==> config.mk <==
export PLATFORM = asap7
export DESIGN_NAME = seq_mag_comparator
export DESIGN_NICKNAME = d
export VERILOG_FILES = /design/src/rtl/seq_mag_comparator.sv
export SDC_FILE = /design/constraint.sdc
export NUM_CORES = 1
export LEC_CHECK = 0
export ABC_AREA = 0
export BUFFER_PORTS_ARGS = -buffer_cell BUFx2_ASAP7_75t_R
export CAP_MARGIN = 20
export CELL_PAD_IN_SITES_DETAIL_PLACEMENT = 1
export CELL_PAD_IN_SITES_GLOBAL_PLACEMENT = 1
export CORE_MARGIN = 3
export CORE_UTILIZATION = 40
export CORNER = TC
export CTS_CLUSTER_DIAMETER = 30
export CTS_CLUSTER_SIZE = 25
export DETAILED_ROUTE_END_ITERATION = 8
export GPL_ROUTABILITY_DRIVEN = 0
export PLACE_DENSITY = 0.83
export SLEW_MARGIN = 20
export SYNTH_ARGS = -nofsm -noshare
export SYNTH_HDL_FRONTEND = slang
export SYNTH_SLANG_ARGS = --single-unit
export TNS_END_PERCENT = 20
==> constraint.sdc <==
# times in ps, capacitances in fF
create_clock -name clk -period 230 [get_ports clk]
set_input_delay 23 -clock clk [delete_from_list [all_inputs] [get_ports clk]]
set_output_delay 23 -clock clk [all_outputs]
set_load 10 [all_outputs]
==> src/rtl/seq_mag_comparator.sv <==
// seq_mag_comparator: multi-cycle MSB-first magnitude comparator, DIGIT bits per clock, early exit on first differing slice
module seq_mag_comparator #(
  parameter int WIDTH = 8,
  parameter int DIGIT = 1,
  parameter int CW    = $clog2(WIDTH / DIGIT + 1)
) (
  input  logic             clk,
  input  logic             rst,
  input  logic             start,
  input  logic             signed_mode,
  input  logic [WIDTH-1:0] a,
  input  logic [WIDTH-1:0] b,
  output logic             busy,
  output logic             done,
  output logic             lt,
  output logic             gt,
  output logic             eq,
  output logic [CW-1:0]    nslices
);
  localparam int NDIG = WIDTH / DIGIT;
  localparam logic [WIDTH-1:0] MSB = {1'b1, {(WIDTH-1){1'b0}}};
  typedef enum logic {IDLE, CMP} state_t;
  state_t           r_state;
  logic [WIDTH-1:0] r_a, r_b;
  logic [CW-1:0]    r_cnt;
  logic [DIGIT-1:0] w_sa, w_sb;
  logic             w_last;
  // Operands shift left each step, so the slice under test is always the top DIGIT bits
  assign w_sa   = r_a[WIDTH-1 -: DIGIT];
  assign w_sb   = r_b[WIDTH-1 -: DIGIT];
  assign w_last = r_cnt == CW'(NDIG - 1);
  always_ff @(posedge clk) begin
    if (rst) begin
      r_state <= IDLE;
      r_a     <= '0;
      r_b     <= '0;
      r_cnt   <= '0;
      busy    <= 1'b0;
      done    <= 1'b0;
      lt      <= 1'b0;
      gt      <= 1'b0;
      eq      <= 1'b0;
      nslices <= '0;
    end else begin
      done <= 1'b0;
      if (r_state == IDLE) begin
        if (start) begin
          r_a     <= signed_mode ? a ^ MSB : a;
          r_b     <= signed_mode ? b ^ MSB : b;
          r_cnt   <= '0;
          busy    <= 1'b1;
          r_state <= CMP;
        end
      end else if (w_sa != w_sb || w_last) begin
        lt      <= w_sa < w_sb;
        gt      <= w_sa > w_sb;
        eq      <= w_sa == w_sb;
        nslices <= r_cnt + CW'(1);
        done    <= 1'b1;
        busy    <= 1'b0;
        r_state <= IDLE;
      end else begin
        r_a   <= r_a << DIGIT;
        r_b   <= r_b << DIGIT;
        r_cnt <= r_cnt + CW'(1);
      end
    end
  end
endmodule

==> results of run 1 <==
-- sequential cells by signal, indices dropped and copies added (netlist names) --
| name | cells |
|---|---|
| r_cnt | 4 |
| gt | 1 |
| nslices | 4 |
| r_state | 1 |
| r_a | 8 |
| eq | 1 |
| r_b | 8 |
| busy | 1 |
| done | 1 |
| lt | 1 |
-- stage by stage --
step | std cells | total power (W) | hold slack, ps | utilization, % | cell area (um2)
floorplan | 175 | 0.000320 | 46.7 | - | 23.6
global placement | 261 | 0.000348 | 57.3 | 49.6 | 27.5
detailed placement | 261 | 0.000349 | 57.2 | 49.6 | 27.5
CTS | 269 | 0.000424 | 12.9 | 50.7 | 28.1
global route | 273 | 0.000444 | 11.3 | 51.5 | 28.6
finish | 273 | 0.000429 | 13.1 | 51.5 | 28.6
-- where the power goes --
part	switching, W	total (W)	internal (W)
logic	0.0000800	0.000157	0.0000772
clock network	0.0000497	0.0000803	0.0000306
registers	0.0000111	0.000191	0.000180
total	0.000141	0.000429	0.000288
-- critical path: stages (launching register included) --
cell	delay, ps
DFFHQNx1	69
NOR3x2	21
AOI211x1	35
BUFx3	37
OR3x1	28
OA211x2	35
-- cell type report --
cell class / count / area share [%]
Clock buffer: 7 / 1.79
Inverter: 16 / 2.45
Multi-Input combinational cell: 115 / 44.9
Sequential cell: 30 / 30.7
Tap cell: 54 / 5.51
Timing Repair Buffer: 51 / 14.7
-- cells in the mapped netlist (2+ instances only) --
cell / instances
DFFHQNx1: 30
OA21x2: 30
INVx1: 16
NAND2x1: 13
AOI211x1: 11
BUFx2: 10
OR3x1: 10
NOR2x1: 8
OA211x2: 8
AO21x1: 7
AND2x2: 5
AOI21x1: 4
BUFx6f: 4
XOR2x2: 4
AND3x1: 3
XNOR2x2: 3
AO22x1: 2
OAI21x1: 2
-- kinds of logic after synthesis --
group                     Yosys count
AOI/OAI and AO/OA                  66
and+or+nand+nor                    42
DFF                                30
buffers and inverters              30
xor gates and xnor gates            7
-- worst max path at each step --
stage,start,end,slack (ps),cells past startpoint
floorplan,r_cnt[2]$_SDFFE_PP0P_,r_a[2]$_SDFFE_PP0P_,-19,5
global placement,r_a[7]$_SDFFE_PP0P_,r_a[7]$_SDFFE_PP0P_,3,5
detailed placement,r_cnt[0]$_SDFFE_PP0P_,r_cnt[1]$_SDFFE_PP0P_,-0.7,6
CTS,r_cnt[0]$_SDFFE_PP0P_,r_a[7]$_SDFFE_PP0P_,-3,5
global route,r_cnt[0]$_SDFFE_PP0P_,r_a[7]$_SDFFE_PP0P_,-6,5
finish,r_cnt[0]$_SDFFE_PP0P_,r_a[7]$_SDFFE_PP0P_,-0.8,5
-- layer usage --
layer | up-vias | global-route usage [%] | wire, um
M1 | 687 | - | -
M2 | 865 | 6.34 | 194
M3 | 48 | 6.05 | 218
M4 | 23 | 2.33 | 47
M5 | 0 | 1.31 | 25
M6 | 0 | 0 | 0
M7 | - | 0 | 0
-- repair_timing --
item,4_1_cts,5_1_grt
gates resized for setup,0,1
endpoints found under the setup margin,7,14
setup buffers,1,4
pin swaps,4,3
==> impl_metrics.yaml, run 1 <==
yosys:
  synth_comb_area_leader: "compound AO/OA/AOI/OAI gates"
  ys_top_cells_by_area: "DFFHQNx1, OA21x2, AOI211x1"
  syn_area_per_cell_um2: 0.135
  postSynthCellCount: 175
  synth.net_count: 195
  yosysWarnings: 1
  synth_largest_type_area_fraction_pct: 37.1
  synth-adder-area-share_pct: 0
  synth.largest_area_cell: "DFFHQNx1"
  synth-compound-area-share_pct: 32.9
  synth_cell_types: 23
  synth-async-reset-ratio_pct: 0
  synth-simple-area-share_pct: 16.7
  yosysSeqAreaShare_pct: 37.1
  synth-seq-cells: 30
  synth_area_um2: 23.6
  synth_flop_cell: "DFFHQNx1"
  synthXorXnorAreaFrac_pct: 4.76
worst_hold_path:
  holdPathEnd: "r_cnt[1]$_SDFFE_PP0P_"
  hp-class: "in -> reg"
  holdCritStartpoint: "start"
  min_path_cells: 3
floorplan:
  dieWidth_um: 13.7
  die_h_um: 13.7
  die_area_um2: 187
  io_pins: 29
  rows: 27
  coreArea_um2: 55.5
  initial_utilization_pct: 42.5
routing:
  drt.antenna.violating_nets: 0
  drc: 0
  wirelength_um: 486
  drt-initial-drc-count: 40
  routed_via_density: 5.95
  drtPass1Iterations: 2
  vias: 1623
  wire_per_inst_um: 1.78
timing:
  setup_viol: 2
  drv_slew: 0
  fin_setup_tns_ps: -1.04
  slew_headroom_pct: 71.3
  setup_ws_ps: -0.805
  max_freq_mhz: 4330
  finalHoldViolCount: 0
  finalCritPeriodShare_pct: 100
  finalClockSkew_ps: 3.85
  rsz0062_at_grt: "yes"
  tightest_slew_ps: 91.7
  fin_crit_ps: 231
worst_setup_path:
  r2r-start: "r_cnt[0]$_SDFFE_PP0P_"
  r2r_end: "r_a[7]$_SDFFE_PP0P_"
  reg2reg_depth: 5
  crit_path_end_kind: "flop"
  startpoint_type: "flop"
  worstPathMaxFanout: 8
  cp.required_ps: 276
  r2r_setup_slack_ps: -0.8
  crit_arrival_ps: 276
  crit_type: "reg -> reg"
cts:
  cts_buffers: 5
  h-tree-depth: 2
  clk_pin_slew_worst_paths_ps: 27
  tritoncts: "built"
  cts_root_buf: "BUFx2"
  ctsHoldBuffers: 0
  clock_latency_ps: 50
  cts.sink_count: 30
  cts_buffer_depth: 2
cells_and_area:
  multi_input_area_um2: 12.8
  nets: 239
  layout-drive-gt1-share_pct: 50.7
  nFillCells: 392
  most-common-layout-cells: "BUFx2, OA21x2, DFFHQNx1"
  seq_area_um2: 8.76
  antenna_cells: 0
  syn_to_final_growth_pct: 21.1
  layout_commonest_cell: "BUFx2"
global_routing:
  grt_overflow: 0
  gr-usage-all-layers_pct: 3.26
  grt_pass1_vias: 1570
  grt_max_degree: 27
  grt_first_pass_wirelength_um: 765
placement:
  hpwl_um: 384
  portBuffers: 28
  place_ws_ps: -0.681
power:
  peakVddDrop_mv: 3.45
  p_leak_nw: 23.9
  power_density_nw_per_um2: 15000
run_status:
  status: "finished with violations"
  violations: "negative setup slack"
job:
  drv_cap: 0
No activity file was read; power rests on OpenSTA's default activity.
==> run 2, diff against run 1 <==
--- a/config.mk
+++ b/config.mk
@@ -5,7 +5,7 @@
 export SDC_FILE = /design/constraint.sdc
 export NUM_CORES = 1
 export LEC_CHECK = 0
-export ABC_AREA = 0
+export ABC_AREA = 1
 export BUFFER_PORTS_ARGS = -buffer_cell BUFx2_ASAP7_75t_R
 export CAP_MARGIN = 20
 export CELL_PAD_IN_SITES_DETAIL_PLACEMENT = 1
@@ -17,7 +17,7 @@
 export CTS_CLUSTER_SIZE = 25
 export DETAILED_ROUTE_END_ITERATION = 8
 export GPL_ROUTABILITY_DRIVEN = 0
-export PLACE_DENSITY = 0.83
+export PLACE_DENSITY = 0.84
 export SLEW_MARGIN = 20
 export SYNTH_ARGS = -nofsm -noshare
 export SYNTH_HDL_FRONTEND = slang
==> impl_metrics.yaml, run 2 <==
timing:
  tightest_slew_ps: 79.7
  slew_headroom_pct: 75.1
  fin_crit_ps: 225
  finalHoldViolCount: 0
  finalCritPeriodShare_pct: 97.9
  setup_viol: 0
  drv_slew: 0
  setup_ws_ps: 4.77
  rsz0062_at_grt: "yes"
  max_freq_mhz: 4440
  finalClockSkew_ps: 4.82
worst_setup_path:
  crit_slowest_cell: "DFFHQNx1"
  cp.required_ps: 270
  crit_chain: "XNOR2x2 > OAI21x1 > OAI21x1 > BUFx6f > BUFx3 > AOI21x1"
  startpoint_type: "flop"
  worstPathMaxFanout: 16
  reg2reg_depth: 6
  crit_arrival_ps: 265
  crit_path_end_kind: "flop"
  crit_type: "reg -> reg"
  cp_slowest_stage_delay_ps: 64
  cpMostUsedCell: "OAI21x1"
yosys:
  synth_comb_area_leader: "compound AO/OA/AOI/OAI gates"
  synth.most_common_cell: "INVx1"
  ys_top_cells_by_count: "INVx1, DFFHQNx1, NOR2x1, OAI21x1, AOI21x1"
  synth.largest_area_cell: "DFFHQNx1"
  synth-simple-area-share_pct: 23.6
  synth-seq-cells: 30
  postSynthCellCount: 199
  synthXorXnorAreaFrac_pct: 3.91
  yosysWarnings: 1
  synth_largest_type_area_fraction_pct: 35.5
  synth-compound-area-share_pct: 26.6
  synth_cell_types: 18
  syn_area_per_cell_um2: 0.124
  yosysSeqAreaShare_pct: 35.5
  synth.net_count: 219
  synth_flop_cell: "DFFHQNx1"
  synth-adder-area-share_pct: 0
  synth_area_um2: 24.6
  synth-async-reset-ratio_pct: 0
  ys_top_cells_by_area: "DFFHQNx1, OAI21x1, AOI21x1"
cells_and_area:
  antenna_cells: 0
  most-common-layout-cells: "BUFx2, INVx1, DFFHQNx1"
  nFillCells: 416
  stdcell_count: 293
  final_core_util_pct: 50.4
  layout-drive-gt1-share_pct: 29.5
  nets: 256
  layout_commonest_cell: "BUFx2"
  final_cell_area_um2: 29.7
  syn_to_final_growth_pct: 20.4
  top_regs: "r_a: 8 flops, r_b: 8 flops"
routing:
  wirelength_um: 468
  wire_per_inst_um: 1.60
  drc: 0
  drtPass1Iterations: 4
  drt.antenna.violating_nets: 0
  routed_via_density: 5.54
  vias: 1622
  drt-initial-drc-count: 5
cts:
  clk_pin_slew_worst_paths_ps: 30
  cts_buffer_depth: 2
  cts.sink_count: 30
  h-tree-depth: 2
  post_cts_resize_count: 0
  tritoncts: "built"
  cts_root_buf: "BUFx2"
  clock_latency_ps: 52
  cts_buffers: 5
power:
  switching_share_pct: 35.0
  power_frac_clock_pct: 26.5
  power.internal_w: 0.000289
  power_density_nw_per_um2: 15000
  power.share.sequential_pct: 42.6
  pwr-share-comb_pct: 30.9
  switchingPower_w: 0.000156
  peakVddDrop_mv: 3.01
  p_leak_nw: 24.1
global_routing:
  grt_first_pass_wirelength_um: 764
  grt_max_degree: 32
  gr-usage-all-layers_pct: 3.12
  grt_pass1_vias: 1680
  grt_overflow: 0
floorplan:
  die_h_um: 13.8
  io_pins: 29
  rows: 28
  coreArea_um2: 58.8
  dieWidth_um: 13.8
  die_area_um2: 192
  initial_utilization_pct: 41.9
run_status:
  status: "complete, no violations"
worst_hold_path:
  min_path_cells: 4
  hp-class: "in -> reg"
placement:
  portBuffers: 28
  dp_cells: 282
  place_ws_ps: 11.0
  hpwl_um: 384
  dpl_cell_area_um2: 28.6
job:
  drv_cap: 0
==> run 2: changes by cell type after synthesis, sizes merged, moves of 11 or more <==
cell    delta
NOR2      +23
OAI21     +21
INV       +20
OA21      -30
AOI21     +18
AOI211    -11
==> run 2: repair_timing <==
item	in CTS	in global routing
endpoints found under the setup margin	0	11
endpoints found under the hold margin	4	0
hold buffers	1	0
setup buffers	0	2
==> run 2: final cells by class <==
class	instances	area [um2]	area share, %
multi-input combinational	122	13.3	45.0
sequential	30	8.76	29.5
timing repair buffer	41	3.46	11.7
clock buffer	7	0.773	2.61
tap	56	1.63	5.51
inverter	36	1.62	5.46
clock inverter	1	0.0729	0.246
==> run 2: final timing paths <==
| check | startpoint | slack, ps | endpoint |
|---|---|---|---|
| max | r_b[7]$_SDFFE_PP0P_ | 5 | r_cnt[3]$_SDFFE_PP0P_ |
| min | a[0] | 3 | r_a[0]$_SDFFE_PP0P_ |
| max reg2reg | r_b[7]$_SDFFE_PP0P_ | 5 | r_cnt[3]$_SDFFE_PP0P_ |
| min reg2reg | nslices[2]$_SDFFE_PP0P_ | 50 | nslices[2]$_SDFFE_PP0P_ |
==> run 2: critical path: cells and delay by family, from the launching register on <==
kind | cells | cell delay (ps)
AO/OA/AOI/OAI | 3 | 42
buffers and inverters | 2 | 54
XOR/XNOR | 1 | 47
flip-flops | 1 | 64
==> run 2: logic make-up (layout without fill, tap and decap cells) <==
group / count (synthesis) / count (layout)
simple gates: 56 / 56
compound gates: 60 / 60
flops: 30 / 30
buf+inv: 47 / 85
xor+xnor: 6 / 6
==> run 2: stage by stage <==
| step | power [W] | TNS (ps) | hold slack, ps |
|---|---|---|---|
| detailed placement | 0.000333 | 0 | 51.8 |
| global placement | 0.000331 | 0 | 51.4 |
| global route | 0.000459 | -1.73 | 0.399 |
| CTS | 0.000446 | 0 | 1.42 |
| floorplan | 0.000309 | -52.4 | 41.3 |
| finish | 0.000444 | 0 | 3.42 |
==> run 2: power by group through the flow <==
stage / Combinational, W / Clock [W] / Sequential, W
2_1_floorplan: 0.000114 / 0 / 0.000195
3_3_place_gp: 0.000135 / 0 / 0.000196
3_5_place_dp: 0.000137 / 0 / 0.000196
4_1_cts: 0.000137 / 0.000119 / 0.000190
5_1_grt: 0.000145 / 0.000124 / 0.000191
6_report: 0.000137 / 0.000118 / 0.000189
==> run 2: layer usage <==
layer  global-route usage [%]  vias up  wire (um)
M1                          -      694          -
M2                       5.83      850        173
M3                       5.88       52        220
M4                       1.82       26         41
M5                       1.80        0         33
M6                          0        0          0
M7                          0        -          0
==> run 3, diff against run 2 <==
--- a/config.mk
+++ b/config.mk
@@ -10,7 +10,7 @@
 export CAP_MARGIN = 20
 export CELL_PAD_IN_SITES_DETAIL_PLACEMENT = 1
 export CELL_PAD_IN_SITES_GLOBAL_PLACEMENT = 1
-export CORE_MARGIN = 3
+export CORE_MARGIN = 2.5
 export CORE_UTILIZATION = 40
 export CORNER = TC
 export CTS_CLUSTER_DIAMETER = 30
==> impl_metrics.yaml, run 3 (synthesized netlist as in run 2, its figures left out) <==
placement:
  portBuffers: 28
  dpl_cell_area_um2: 28.7
  dp_cells: 284
  hpwl_um: 365
worst_setup_path:
  cp.required_ps: 268
  cp-startpoint: "r_a[7]$_SDFFE_PP0P_"
  r2r-start: "r_a[7]$_SDFFE_PP0P_"
  crit_type: "reg -> reg"
  reg2reg_depth: 6
  startpoint_type: "flop"
  r2r_setup_slack_ps: 12
  crit_path_end_kind: "flop"
  crit_arrival_ps: 256
  r2r_end: "r_a[1]$_SDFFE_PP0P_"
  worstPathMaxFanout: 7
cts:
  tritoncts: "built"
  clk_pin_slew_worst_paths_ps: 31
  postCtsSetupBuffers: 0
  ctsHoldBuffers: 0
  cts_buffer_depth: 2
  h-tree-depth: 2
  cts_buffers: 5
  cts.sink_count: 30
  cts_root_buf: "BUFx2"
  clock_latency_ps: 52
timing:
  slew_headroom_pct: 78.9
  drv_slew: 0
  finalHoldViolCount: 0
  max_freq_mhz: 4580
  finalCritPeriodShare_pct: 94.8
  rsz0062_at_grt: "no"
  finalClockSkew_ps: 5.56
  fin_crit_ps: 218
  setup_viol: 0
  tightest_slew_ps: 67.5
cells_and_area:
  stdcell_count: 292
  nFillCells: 432
  antenna_cells: 0
  top_regs: "r_a: 8 flops, r_b: 8 flops"
  nets: 255
  syn_to_final_growth_pct: 20.1
  layout-drive-gt1-share_pct: 30.1
  multi_input_area_um2: 13.4
  layout_commonest_cell: "BUFx2"
  final_cell_area_um2: 29.6
  seq_area_um2: 8.76
  most-common-layout-cells: "BUFx2, INVx1, DFFHQNx1"
  final_core_util_pct: 50.3
routing:
  routed_via_density: 5.38
  drc: 0
  wire_per_inst_um: 1.50
  vias: 1570
  wirelength_um: 438
  drtPass1Iterations: 3
  drt.antenna.violating_nets: 0
  drt-initial-drc-count: 51
global_routing:
  grt_max_degree: 23
  grt_first_pass_wirelength_um: 735
  grt_pass1_vias: 1594
  grt_overflow: 0
  gr-usage-all-layers_pct: 3.46
floorplan:
  rows: 28
  initial_utilization_pct: 41.9
  dieWidth_um: 12.8
  io_pins: 29
  coreArea_um2: 58.8
  die_h_um: 12.8
  die_area_um2: 165
run_status:
  status: "complete, no violations"
power:
  power_density_nw_per_um2: 14600
  power.total_w: 0.000431
  p_leak_nw: 24.0
  peakVddDrop_mv: 2.71
worst_hold_path:
  hp-class: "in -> reg"
  min_path_cells: 4
  holdPathEnd: "r_a[0]$_SDFFE_PP0P_"
  holdCritStartpoint: "a[0]"
job:
  drv_cap: 0
==> run 3: final cells by class <==
type	count	share of cell area (%)
Multi-Input combinational cell	122	45.3
Tap cell	56	5.52
Timing Repair Buffer	40	11.4
Clock buffer	8	2.56
Sequential cell	30	29.6
Inverter	36	5.52
==> run 3: worst max-delay path by stage <==
stage,end,depth (start not counted)
2_1_floorplan,r_a[5]$_SDFFE_PP0P_,7
3_3_place_gp,r_cnt[2]$_SDFFE_PP0P_,8
3_5_place_dp,r_cnt[2]$_SDFFE_PP0P_,7
4_1_cts,r_cnt[2]$_SDFFE_PP0P_,6
5_1_grt,r_a[1]$_SDFFE_PP0P_,6
6_report,r_a[1]$_SDFFE_PP0P_,6
==> run 3: critical path, stage by stage (launching register included) <==
cell      delay (ps)
DFFHQNx1          63
XNOR2x2           41
OAI21x1           20
OAI21x1           22
BUFx3             30
OAI21x1           13
NOR2x1            13
==> run 3: timing repair <==
item	in CTS	in global routing
endpoints found under the hold margin	0	0
gates resized for setup	0	2
setup endpoints to repair	0	2
==> run 3: power by group <==
| part | switching [W] | total, W | internal [W] |
|---|---|---|---|
| clock network | 0.0000530 | 0.000105 | 0.0000522 |
| registers | 0.0000117 | 0.000189 | 0.000177 |
| logic | 0.0000856 | 0.000137 | 0.0000511 |
| total | 0.000150 | 0.000431 | 0.000281 |
==> run 3: through the flow <==
step,hold WS (ps),setup WS (ps),setup TNS [ps]
after floorplan,41.3,-6.55,-52.4
after global placement,51.6,15.3,0
after detailed placement,51.9,9.79,0
after CTS,0.219,3.54,0
after global routing,1.14,3.84,0
final,3.08,11.8,0
==> run 3: per-layer routing <==
| layer | track usage, % | wire length [um] | vias up |
|---|---|---|---|
| M2 | 6.84 | 171 | 809 |
| M7 | 0 | 0 | - |
| M5 | 1.40 | 19 | 0 |
| M1 | - | - | 692 |
| M4 | 2.07 | 44 | 18 |
| M6 | 0 | 0 | 0 |
| M3 | 6.64 | 202 | 51 |
